`src/rtl/remove_stuff.sv`:
```
// JPEG entropy-stream unstuffer: strips FF00 stuffing, packs data bytes into
// 32-bit words and queues them with markers in a FWFT FIFO. Optional stats: REMOVE_STUFF_STAT_EN.
module remove_stuff #(
  parameter int FIFO_AW = 4
) (
  input  logic        clk,
  input  logic        rst,
  input  logic        in_valid,
  output logic        in_ready,
  input  logic [7:0]  in_data,
  output logic        out_valid,
  input  logic        out_ready,
  output logic [31:0] out_data,
  output logic [2:0]  out_bytes,
  output logic        out_marker,
  output logic [15:0] stuff_cnt,
  output logic [15:0] marker_cnt
);

  localparam int DEPTH = 1 << FIFO_AW;
  localparam int EW    = 36;
  localparam logic [FIFO_AW:0] CNT_READY_MAX = (FIFO_AW+1)'(DEPTH - 2);

  typedef enum logic {NORM, GOT_FF} state_t;

  state_t               r_state;
  logic [1:0]           r_pk_cnt;
  logic [31:0]          r_pk_data;
  logic [FIFO_AW-1:0]   r_wr_ptr;
  logic [FIFO_AW-1:0]   r_rd_ptr;
  logic [FIFO_AW:0]     r_cnt;
  logic [EW-1:0]        r_mem [DEPTH];

  state_t               w_state_next;
  logic                 w_acc;
  logic                 w_deq;
  logic                 w_append;
  logic                 w_marker;
  logic                 w_flush;
  logic                 w_word_done;
  logic [7:0]           w_app_byte;
  logic [31:0]          w_pk_merged;
  logic [1:0]           w_n_enq;
  logic [EW-1:0]        w_e0;
  logic [EW-1:0]        w_e1;
  logic [EW-1:0]        w_head;
  logic [FIFO_AW-1:0]   w_wr_ptr1;

  assign in_ready  = rst && (r_cnt <= CNT_READY_MAX);
  assign w_acc     = in_valid && in_ready;
  assign out_valid = (r_cnt != '0);
  assign w_deq     = out_valid && out_ready;
  assign w_wr_ptr1 = r_wr_ptr + 1'b1;

  always_comb begin
    w_state_next = r_state;
    w_append     = 1'b0;
    w_marker     = 1'b0;
    w_app_byte   = in_data;
    if (w_acc) begin
      case (r_state)
        NORM: begin
          if (in_data == 8'hFF) w_state_next = GOT_FF;
          else                  w_append     = 1'b1;
        end
        GOT_FF: begin
          if (in_data == 8'h00) begin
            w_append     = 1'b1;
            w_app_byte   = 8'hFF;
            w_state_next = NORM;
          end else if (in_data != 8'hFF) begin
            w_marker     = 1'b1;
            w_state_next = NORM;
          end
        end
        default: w_state_next = NORM;
      endcase
    end

    // ~cnt == 3-cnt: byte lane counted from the MSB end
    w_pk_merged = r_pk_data;
    w_pk_merged[{~r_pk_cnt, 3'b000} +: 8] = w_app_byte;

    w_word_done = w_append && (r_pk_cnt == 2'd3);
    w_flush     = w_marker && (r_pk_cnt != 2'd0);

    w_e1 = {24'h0, in_data, 3'd0, 1'b1};
    if (w_flush)       w_e0 = {r_pk_data, 1'b0, r_pk_cnt, 1'b0};
    else if (w_marker) w_e0 = w_e1;
    else               w_e0 = {w_pk_merged, 3'd4, 1'b0};

    if (w_marker)         w_n_enq = w_flush ? 2'd2 : 2'd1;
    else if (w_word_done) w_n_enq = 2'd1;
    else                  w_n_enq = 2'd0;
  end

  always_ff @(posedge clk) begin
    if (!rst) begin
      r_state   <= NORM;
      r_pk_cnt  <= 2'd0;
      r_pk_data <= 32'h0;
      r_wr_ptr  <= '0;
      r_rd_ptr  <= '0;
      r_cnt     <= '0;
    end else begin
      r_state <= w_state_next;
      if (w_word_done || w_marker) begin
        r_pk_cnt  <= 2'd0;
        r_pk_data <= 32'h0;
      end else if (w_append) begin
        r_pk_cnt  <= r_pk_cnt + 2'd1;
        r_pk_data <= w_pk_merged;
      end
      r_wr_ptr <= r_wr_ptr + {{(FIFO_AW-2){1'b0}}, w_n_enq};
      r_rd_ptr <= r_rd_ptr + {{(FIFO_AW-1){1'b0}}, w_deq};
      r_cnt    <= r_cnt + {{(FIFO_AW-1){1'b0}}, w_n_enq} - {{FIFO_AW{1'b0}}, w_deq};
    end
  end

  // Storage needs no reset: the count register alone decides what is visible
  always_ff @(posedge clk) begin
    if (w_n_enq != 2'd0) r_mem[r_wr_ptr]  <= w_e0;
    if (w_n_enq == 2'd2) r_mem[w_wr_ptr1] <= w_e1;
  end

  assign w_head     = r_mem[r_rd_ptr];
  assign out_data   = out_valid ? w_head[35:4] : 32'h0;
  assign out_bytes  = out_valid ? w_head[3:1]  : 3'd0;
  assign out_marker = out_valid ? w_head[0]    : 1'b0;

`ifdef REMOVE_STUFF_STAT_EN
  logic        w_stuff;
  logic [15:0] r_stuff_cnt;
  logic [15:0] r_marker_cnt;

  assign w_stuff = w_acc && (r_state == GOT_FF) && (in_data == 8'h00);

  always_ff @(posedge clk) begin
    if (!rst) begin
      r_stuff_cnt  <= 16'h0;
      r_marker_cnt <= 16'h0;
    end else begin
      if (w_stuff && (r_stuff_cnt != 16'hFFFF))   r_stuff_cnt  <= r_stuff_cnt + 16'd1;
      if (w_marker && (r_marker_cnt != 16'hFFFF)) r_marker_cnt <= r_marker_cnt + 16'd1;
    end
  end

  assign stuff_cnt  = r_stuff_cnt;
  assign marker_cnt = r_marker_cnt;
`else
  assign stuff_cnt  = 16'h0;
  assign marker_cnt = 16'h0;
`endif

endmodule

```
`config.mk`:
```
export PLATFORM = ihp-sg13g2
export DESIGN_NAME = remove_stuff
export DESIGN_NICKNAME = d
export VERILOG_FILES = /design/src/rtl/remove_stuff.sv
export SDC_FILE = /design/constraint.sdc
export NUM_CORES = 1
export LEC_CHECK = 0
export ABC_AREA = 1
export BUFFER_PORTS_ARGS = -buffer_cell sg13g2_buf_2
export CORE_UTILIZATION = 55
export DETAILED_ROUTE_END_ITERATION = 8
export PLACE_DENSITY = 0.75
export RECOVER_POWER = 25
export SETUP_SLACK_MARGIN = 0.15
export SYNTH_ARGS = -nofsm -noshare
export SYNTH_HDL_FRONTEND = slang
export SYNTH_SLANG_ARGS = --single-unit
```
`constraint.sdc`:
```
create_clock -name clk -period 1.5 [get_ports clk]
set_clock_uncertainty 0.05 [all_clocks]
set_input_delay 0.075 -clock clk [delete_from_list [all_inputs] [get_ports clk]]
set_output_delay 0.075 -clock clk [all_outputs]
set_load 0.01 [all_outputs]
```
==> flow_summary.ini, run 1 <==
[setup_path]
critPathTopFamily = simple AND/OR/NAND/NOR gates
cp.arrival_ns = 2.08
r2r-end = r_mem[5][6]$_DFFE_PP_
crit_start = r_cnt[4]$_SDFF_PN0_
cpMostUsedCell = nand2_2
cp.required_ns = 1.63
worstPathCellList = inv_4 -> nand2_2 -> nor3_2 -> buf_1 -> nand3_1 -> nand2_2 -> nand2_2 -> inv_8 -> nor2_2 -> buf_2 -> buf_8 -> buf_8 -> nor2_2 -> nor2_2 -> buf_2 -> buf_8 -> nand2_2 -> nand3_1
crit_fanout = 8
cp-end-kind = register
slowest_stage = dfrbpq_2
critical-path-max-stage-delay_ns = 0.19
critical_path_depth = 18
start_kind = register
crit_end = r_mem[5][6]$_DFFE_PP_
critical_path_class = register to register
r2r_start = r_cnt[4]$_SDFF_PN0_
r2r_slack_ns = -0.45
path_buf_inv = 8
worst-r2r-cell-count = 18

[drt]
wirelength_mm = 220.7
drc = 0
dr_wl_metal3_mm = 82.48
ant_nets = 0
wl_metal2_mm = 93.13
vias = 39640
dr_wl_metal4_mm = 42.91
avgViaCountPerCell = 7.203
highest_layer = Metal5
drt_first_pass_iters = 6
drt-wirelength-per-cell_um = 40.11
drtIter0Drc = 5431

[cts]
cts_tree = done
clockBufferDepth = 3
clk_pin_slew_ns = 0.03
clkLatencyLatePin_ns = 0.34
cts_sinks = 624
cts_buffers = 95
htreeDepth = 4
clock-root-buffer = buf_16

[floorplanning]
io_pins = 82
design.core.area_sq_um = 106700
die_y_um = 363.8
die_x_um = 363.8
die-area_sq_um = 132300
nWellTaps = 0
rows = 86
initial_core_util_pct = 55.69

[pwr]
ir_drop_mv = 21.33
p_leak_nw = 2270
seqPwrFrac_pct = 48.5
switchingPower_mw = 11.10
combPwrFrac_pct = 20.4
p_total_mw = 48.09
swShare_pct = 23.08
p_clk_share_pct = 31.0
power_density_nw_per_um2 = 543.8
p_int_mw = 36.99

[synthesis]
synthesis.area_sq_um = 59440
netlist_instances = 4006
synth_area_leaders = dfrbpq_1, o21ai_1, nand2_1
yosysMostFrequentCell = o21ai_1
synth_area_leader_cell = dfrbpq_1
synth_common_cells = o21ai_1, nand2_1, dfrbpq_1
yosys_most_used_dff = dfrbpq_1
ys_seq_area_share_pct = 51.43
ys_warn_count = 1
avgSynthCellArea_sq_um = 14.84
ys_ff_latch = 624
yosys.area.top_type_share_pct = 51.43
synthDistinctLibCells = 34

[placed_design]
dp_hpwl_mm = 112.3
place_ws_ns = -0.2638
port_buffers = 49
gp_congestion = 0.5107
placed_cells = 5138

[sta]
whs_ns = 0.05568
drv_slew = 0
max_freq_ghz = 0.5122
drv_fanout = 1
setup_viol = 655
finalCritPeriodShare_pct = 130.2
fin_ws_ns = -0.4525
rsz0062_at_grt = true
maxSlewHeadroom_pct = 83.43
finalHoldViolations = 0
tightest_slew_ns = 0.4154
period_minus_slack_ns = 1.953

[cells_and_area]
final_cells = 5503
areaGrowthSynthToFinish_pct = 48.78
antenna_cells = 0
drive_gt1_share_pct = 27.00
multi_input_area_sq_um = 23980
nNetsFinal = 5515
area.sequential_sq_um = 30580
fill_cells = 2728

[grt]
grt_use_total_pct = 15.84
grt_first_pass_wirelength_mm = 243.4
globalRouteOverflowTotal = 0
grt_pass1_vias = 31840
antenna_found_initial = 0
grt_max_degree = 17

[flow_run]
cap_violations = 0

[run_status]
violations = fanout limit, setup timing
status = complete, but fails checks

[min_path]
hp-class = input port to register
==> sequential cells by signal (all words and copies together) (netlist names) <==
name and cells:
r_rd_ptr 4, r_pk_cnt 2, r_pk_data 32, r_wr_ptr 4, r_cnt 5, r_state 1, r_mem 576
==> cell type report <==
class | instances | area share (%)
inverters | 429 | 3.196
repair buffers | 1166 | 24.76
clock buffers | 97 | 4.975
multi-input cells | 2531 | 27.11
flip-flops and latches | 624 | 34.58
tie cells | 656 | 5.383
==> worst register-to-register path, stage delays in order (launching register included) <==
cell	delay [ns]
dfrbpq_2	0.19
inv_4	0.03
nand2_2	0.05
nor3_2	0.12
buf_1	0.10
nand3_1	0.14
nand2_2	0.08
nand2_2	0.10
inv_8	0.04
nor2_2	0.07
buf_2	0.10
buf_8	0.08
buf_8	0.07
nor2_2	0.11
nor2_2	0.09
buf_2	0.10
buf_8	0.10
nand2_2	0.04
nand3_1	0.14
==> repair_timing <==
| action | 4_1_cts | 5_1_grt |
|---|---|---|
| setup endpoints to repair | 653 | 657 |
| pin swaps | 221 | 301 |
| hold buffers | 1 | 0 |
| hold endpoints to repair | 5 | 0 |
| setup buffers | 153 | 114 |
| gates resized for setup | 699 | 683 |
| cloned | 0 | 0 |
==> layout by cell type, fill, tap and decap left out, types with 231 or more instances in the layout <==
cell and n:
nand2_1 382, nand3_1 231, tiehi 624, dfrbpq_1 618, buf_8 355, o21ai_1 816, nand2_2 379, buf_16 278
inv_1 373, a21oi_1 303, buf_1 389
==> per-stage QoR <==
stage	utilization, %	TNS, ns	instance area [sq um]
after floorplan	-	-37.04	64300
after global placement	67.00	-76.21	71510
after CTS	76.88	-70.00	82050
after detailed placement	67.01	-91.20	71520
after global routing	82.86	-212.80	88440
final	82.86	-192.89	88440
==> routing by layer <==
metal	vias to the layer above	global-route usage, %
Metal1	16010	-
Metal2	18470	38.87
Metal3	4895	24.43
Metal4	264	1.518
Metal5	-	0
==> power by group through the flow <==
| stage | sequential, mW | clock (mW) | combinational [mW] |
|---|---|---|---|
| 5_1_grt | 23.3 | 15.3 | 10.2 |
| 2_1_floorplan | 23.4 | 0 | 3.37 |
| 4_1_cts | 23.3 | 14.4 | 8.02 |
| 3_3_place_gp | 23.4 | 0 | 6.56 |
| 3_5_place_dp | 23.4 | 0 | 6.67 |
| 6_report | 23.3 | 14.9 | 9.83 |
==> kinds of logic after synthesis <==
kind of cell | synth area share (%)
other | 0.02442
AND/OR/NAND/NOR | 15.65
AO/OA/AOI/OAI | 21.16
XOR/XNOR | 0.07326
flip-flops | 51.43
buffers and inverters | 11.66
==> worst min path at each step <==
stage | depth (start not counted) | to | start
global route | 4 | r_mem[6][6]$_DFFE_PP_ | in_data[2]
CTS | 4 | r_mem[6][6]$_DFFE_PP_ | in_data[2]
global placement | 2 | r_pk_data[6]$_SDFFE_PP0P_ | r_pk_data[6]$_SDFFE_PP0P_
finish | 4 | r_mem[6][7]$_DFFE_PP_ | in_data[3]
floorplan | 3 | r_cnt[3]$_SDFF_PN0_ | rst
detailed placement | 2 | r_mem[2][1]$_SDFFE_PP0P_ | r_mem[2][1]$_SDFFE_PP0P_
Note: power is estimated with default switching activity, not from simulation.
==> inputs of run 2 (changes only) <==
--- a/config.mk
+++ b/config.mk
@@ -7,10 +7,10 @@
 export LEC_CHECK = 0
 export ABC_AREA = 1
 export BUFFER_PORTS_ARGS = -buffer_cell sg13g2_buf_2
+export CAP_MARGIN = 5
 export CORE_UTILIZATION = 55
 export DETAILED_ROUTE_END_ITERATION = 8
 export PLACE_DENSITY = 0.75
-export RECOVER_POWER = 25
 export SETUP_SLACK_MARGIN = 0.15
 export SYNTH_ARGS = -nofsm -noshare
 export SYNTH_HDL_FRONTEND = slang
==> run 2 against run 1 <==
  * The flow still finishes with violations (fanout limit, setup timing)
  * Design area about the same
  * Clock power about the same
  * Power about the same
  * Via count about the same
  * First-iteration DRC count about the same
  * Sequential power about the same
  * Maximum frequency about the same
  * Non-clock buffer count unchanged
  * Routed wire length about the same
  * Sequential share of layout area about the same
  * Critical path type unchanged
  * Critical endpoint is now r_mem[9][18]$_SDFFE_PP0P_
==> flow_summary.ini, run 2 (synthesis results as in run 1) <==
[sta]
finalHoldViolations = 0
rsz0062_at_grt = true
tns_ns = -190.14
max_freq_ghz = 0.5119
finalCritPeriodShare_pct = 130.2
drv_fanout = 1
setup_viol = 654
period_minus_slack_ns = 1.954
fin_ws_ns = -0.4536
tightest_slew_ns = 0.4040
whs_ns = 0.06100
drv_slew = 0
maxSlewHeadroom_pct = 83.89

[placed_design]
port_buffers = 49
placed_cells = 5138
dp_hpwl_mm = 112.3
gp_congestion = 0.5107

[grt]
grt_max_degree = 17
grt_use_total_pct = 15.84
grt_first_pass_wirelength_mm = 243.4
antenna_found_initial = 0
grt_pass1_vias = 31840
globalRouteOverflowTotal = 0

[drt]
wirelength_mm = 220.6
dr_wl_metal4_mm = 42.06
drtIter0Drc = 5436
vias = 39610
avgViaCountPerCell = 7.197
dr_wl_metal3_mm = 82.73
wl_metal2_mm = 93.96
drc = 0
ant_nets = 0
drt_first_pass_iters = 5
drt-wirelength-per-cell_um = 40.09
highest_layer = Metal5

[run_status]
status = complete, but fails checks
violations = fanout limit, setup timing

[cells_and_area]
largest_register_ffs = 576
drive_gt1_share_pct = 27.02
antenna_cells = 0
area.sequential_sq_um = 30580
multi_input_area_sq_um = 23990
areaGrowthSynthToFinish_pct = 48.80
regMostFlops = r_mem
reg.largest.list = r_mem x576, r_pk_data x32, r_cnt x5
layout_commonest_cell = o21ai_1
fill_cells = 2726
nNetsFinal = 5515
final_cell_mix = o21ai_1, tiehi, dfrbpq_1
final_cells = 5503

[cts]
clk_pin_slew_ns = 0.03
cts_sinks = 624
clock-root-buffer = buf_16
clkLatencyLatePin_ns = 0.34
cts_buffers = 95
clockBufferDepth = 3
htreeDepth = 4
cts_tree = done

[floorplanning]
initial_core_util_pct = 55.69
design.core.area_sq_um = 106700
die_y_um = 363.8
io_pins = 82
die-area_sq_um = 132300
rows = 86
die_x_um = 363.8
nWellTaps = 0

[setup_path]
cp.required_ns = 1.63
critical_path_class = register to register
cp-end-kind = register
start_kind = register
crit_fanout = 8
cp.arrival_ns = 2.09

[min_path]
hp-class = input port to register

[pwr]
power_density_nw_per_um2 = 544.0
p_total_mw = 48.12
ir_drop_mv = 21.38
p_leak_nw = 2270

[flow_run]
cap_violations = 0
-- run 2: cell types whose count changed in the layout (fill, tap and decap cells not counted) --
cell,previous run,this run
nor4_1,8,7
nor4_2,0,1
-- run 2: layer usage --
layer | track usage, % | vias up
Metal3 | 24.43 | 4851
Metal4 | 1.518 | 242
Metal5 | 0 | -
Metal2 | 38.87 | 18500
Metal1 | - | 16010
-- run 2: repair_timing --
| action | CTS | global route |
|---|---|---|
| setup buffers | 153 | 114 |
| endpoints found under the hold margin | 5 | 0 |
| hold buffers | 1 | 0 |
| endpoints found under the setup margin | 653 | 657 |
| resized for setup | 699 | 683 |
| pin swaps | 221 | 301 |
-- run 2: cell type report --
cell class	instances	share of cell area, %
clock buffers	97	4.974
repair buffers	1166	24.75
flip-flops and latches	624	34.57
tie cells	656	5.383
multi-input cells	2531	27.12
inverters	429	3.196
-- run 2: through the flow --
| stage | area [sq um] | utilization (%) | worst slack, ns |
|---|---|---|---|
| floorplan | 64300 | - | -0.1174 |
| global placement | 71510 | 67.00 | -0.2231 |
| detailed placement | 71520 | 67.01 | -0.2638 |
| CTS | 82050 | 76.88 | -0.3176 |
| global route | 88450 | 82.87 | -0.5782 |
| finish | 88450 | 82.87 | -0.4536 |
-- run 2: path summary, 6_finish.rpt --
check                                                 from                         end  slack [ns]  cells after the start
worst max-delay path                   r_cnt[1]$_SDFF_PN0_   r_mem[9][18]$_SDFFE_PP0P_       -0.45                     17
worst min-delay path                            in_data[3]       r_mem[6][7]$_DFFE_PP_        0.06                      4
worst min register to register  r_mem[14][14]$_SDFFE_PP0P_  r_mem[14][14]$_SDFFE_PP0P_        0.24                      2
worst max register to register         r_cnt[1]$_SDFF_PN0_   r_mem[9][18]$_SDFFE_PP0P_       -0.45                     17
-- run 2: critical path, cell delays in order, from the launching register on --
cell and delay [ns]:
dfrbpq_2 0.19, nand2_2 0.06, nor2_2 0.07, nor3_2 0.05, buf_1 0.07, nand3_1 0.07, nand2_2 0.08, nand2_2 0.08
inv_8 0.03, nor2_2 0.14, buf_8 0.15, buf_1 0.12, nor2_2 0.08, nor2_2 0.14, buf_8 0.15, buf_16 0.09
nand2_1 0.07, o21ai_1 0.10
-- run 2: power breakdown --
group	switching (mW)	internal, mW	total, mW
registers	0.272	23.1	23.3
clock network	5.53	9.40	14.9
logic	5.32	4.53	9.86
total	11.1	37.0	48.1
==> inputs of run 3 (changes only) <==
--- a/config.mk
+++ b/config.mk
@@ -6,11 +6,13 @@
 export NUM_CORES = 1
 export LEC_CHECK = 0
 export ABC_AREA = 1
-export BUFFER_PORTS_ARGS = -buffer_cell sg13g2_buf_2
+export BUFFER_PORTS_ARGS = -buffer_cell sg13g2_buf_1
 export CAP_MARGIN = 5
-export CORE_UTILIZATION = 55
+export CELL_PAD_IN_SITES_DETAIL_PLACEMENT = 1
+export CELL_PAD_IN_SITES_GLOBAL_PLACEMENT = 2
+export CORE_UTILIZATION = 37
 export DETAILED_ROUTE_END_ITERATION = 8
-export PLACE_DENSITY = 0.75
+export PLACE_DENSITY = 0.76
 export SETUP_SLACK_MARGIN = 0.15
 export SYNTH_ARGS = -nofsm -noshare
 export SYNTH_HDL_FRONTEND = slang
==> run 3 against run 2 <==
  * The run still ends with fanout limit, setup timing unresolved
  * Clock power barely moved
  * Core utilization fell by 28 points
  * Via count fell by 22%
  * Critical path type unchanged
  * Final cell count fell by 0.65%
  * Critical path depth rose by 5
==> flow_summary.ini, run 3 (synthesis results as in run 1) <==
[drt]
dr_wl_metal4_mm = 3.757
drt-wirelength-per-cell_um = 32.48
drtIter0Drc = 1431
ant_nets = 0
wl_metal2_mm = 92.97
drc = 0
dr_wl_metal3_mm = 80.77
highest_layer = Metal5
wirelength_mm = 177.5
vias = 30950
drt_first_pass_iters = 5
avgViaCountPerCell = 5.662

[cells_and_area]
areaGrowthSynthToFinish_pct = 46.01
final_cell_mix = o21ai_1, tiehi, dfrbpq_1
reg.largest.list = r_mem x576, r_pk_data x32, r_cnt x5
largest_register_ffs = 576
drive_gt1_share_pct = 24.29
antenna_cells = 0
nNetsFinal = 5479
regMostFlops = r_mem
layout_commonest_cell = o21ai_1
finish.utilization_pct = 54.63

[pwr]
ir_drop_mv = 24.08
p_total_mw = 46.94
power_density_nw_per_um2 = 540.9
p_leak_nw = 4732

[setup_path]
cp.arrival_ns = 2.12
cpMostUsedCell = buf_1
r2r_start = r_cnt[2]$_SDFF_PN0_
critical_path_class = register to register
start_kind = register
slowest_stage = dfrbpq_2
crit_fanout = 2
critical-path-max-stage-delay_ns = 0.19
worst-r2r-cell-count = 22
cp-end-kind = register
r2r_slack_ns = -0.45
worstPathCellList = nand2_2 -> buf_1 -> buf_1 -> buf_1 -> buf_1 -> buf_1 -> buf_1 -> buf_1 -> buf_1 -> buf_1 -> buf_1 -> buf_1 -> buf_1 -> buf_1 -> buf_1 -> buf_1 -> buf_1 -> buf_1 -> nand2_1 -> nand3_1 -> nand2_1 -> nor2b_2
cp.required_ns = 1.67
r2r-end = r_cnt[3]$_SDFF_PN0_

[run_status]
status = complete, but fails checks
violations = fanout limit, setup timing

[sta]
tightest_slew_ns = 0.3531
finalHoldViolations = 0
drv_fanout = 1
finalCritPeriodShare_pct = 130.3
drv_slew = 0
setup_viol = 651
period_minus_slack_ns = 1.954
rsz0062_at_grt = true
max_freq_ghz = 0.5118
maxSlewHeadroom_pct = 85.92
fin_ws_ns = -0.4538

[cts]
htreeDepth = 4
cts_buffers = 95
cts_tree = done
clkLatencyLatePin_ns = 0.34
clockBufferDepth = 3
cts_sinks = 624
clk_pin_slew_ns = 0.03
clock-root-buffer = buf_16

[floorplanning]
io_pins = 82
initial_core_util_pct = 37.41
die_y_um = 435.8
rows = 105
nWellTaps = 0
die-area_sq_um = 189900
design.core.area_sq_um = 158900
die_x_um = 435.8

[grt]
grt_pass1_vias = 31990
globalRouteOverflowTotal = 0
grt_first_pass_wirelength_mm = 249.8
grt_use_total_pct = 11.51
grt_max_degree = 17
antenna_found_initial = 0

[placed_design]
gp_congestion = 0.4799
port_buffers = 49
dp_hpwl_mm = 131.1

[min_path]
hold_path_startpoint = in_data[7]
min_to = r_mem[6][11]$_DFFE_PP_
worstHoldPathCells = 4
hp-class = input port to register

[flow_run]
cap_violations = 0
[run 3: cell count changes in the layout (fill, tap and decap cells not counted), moves of 26 or more]
cell	delta
nand2_1	+115
buf_16	-26
buf_2	-28
buf_4	+32
nand2_2	-115
[run 3: critical path, delay by kind of cell (launching register included)]
kind / cells / cell delay, ns
AND/OR/NAND/NOR: 5 / 0.31
flip-flops: 1 / 0.19
buffers and inverters: 17 / 1.26
[run 3: worst max path at each step]
| stage | start | to | slack, ns |
|---|---|---|---|
| 2_1_floorplan | r_cnt[1]$_SDFF_PN0_ | r_mem[15][10]$_DFFE_PP_ | -0.12 |
| 3_3_place_gp | r_cnt[2]$_SDFF_PN0_ | out_data[28] | -0.35 |
| 3_5_place_dp | in_data[6] | r_mem[2][6]$_DFFE_PP_ | -0.35 |
| 4_1_cts | r_rd_ptr[2]$_SDFF_PN0_ | out_data[7] | -0.38 |
| 5_1_grt | r_cnt[3]$_SDFF_PN0_ | r_cnt[3]$_SDFF_PN0_ | -0.56 |
| 6_report | r_cnt[2]$_SDFF_PN0_ | r_cnt[3]$_SDFF_PN0_ | -0.45 |
[run 3: cell type report]
| cell class | count | area (sq um) |
|---|---|---|
| fillers | 10370 | 72090 |
| repair buffers | 1130 | 20770 |
| multi-input cells | 2531 | 23470 |
| tie cells | 656 | 4761 |
| inverters | 429 | 2812 |
| flip-flops and latches | 624 | 30580 |
| clock buffers | 97 | 4400 |
[run 3: timing repair]
item,4_1_cts,5_1_grt
setup buffers,65,132
endpoints found under the setup margin,659,659
pin swaps,140,246
gates resized for setup,455,719
hold buffers,2,0
endpoints found under the hold margin,2,0
[run 3: power breakdown]
group	internal [mW]	switching, mW	total (mW)
Combinational	4.28	4.71	9.00
Sequential	23.1	0.209	23.3
Clock	9.39	5.27	14.7
Total	36.7	10.2	46.9
[run 3: per-layer routing]
layer	up-vias	GRT usage (%)
Metal1	15940	-
Metal2	14500	26.66
Metal3	503	19.80
Metal4	6	0.1206
Metal5	-	0
[run 3: per-stage QoR]
step           cell area [sq um]  setup TNS, ns  cells  setup slack (ns)  hold WS [ns]
2_1_floorplan              64300         -37.04   4660           -0.1174        0.1844
3_3_place_gp               72020        -137.62   5171           -0.3454        0.2210
3_5_place_dp               72020        -156.24   5171           -0.3506        0.2221
4_1_cts                    80090        -130.73   5335           -0.3834     0.0004763
5_1_grt                    86800        -251.19   5467           -0.5643       0.02461
6_report                   86800        -181.00   5467           -0.4538       0.06326
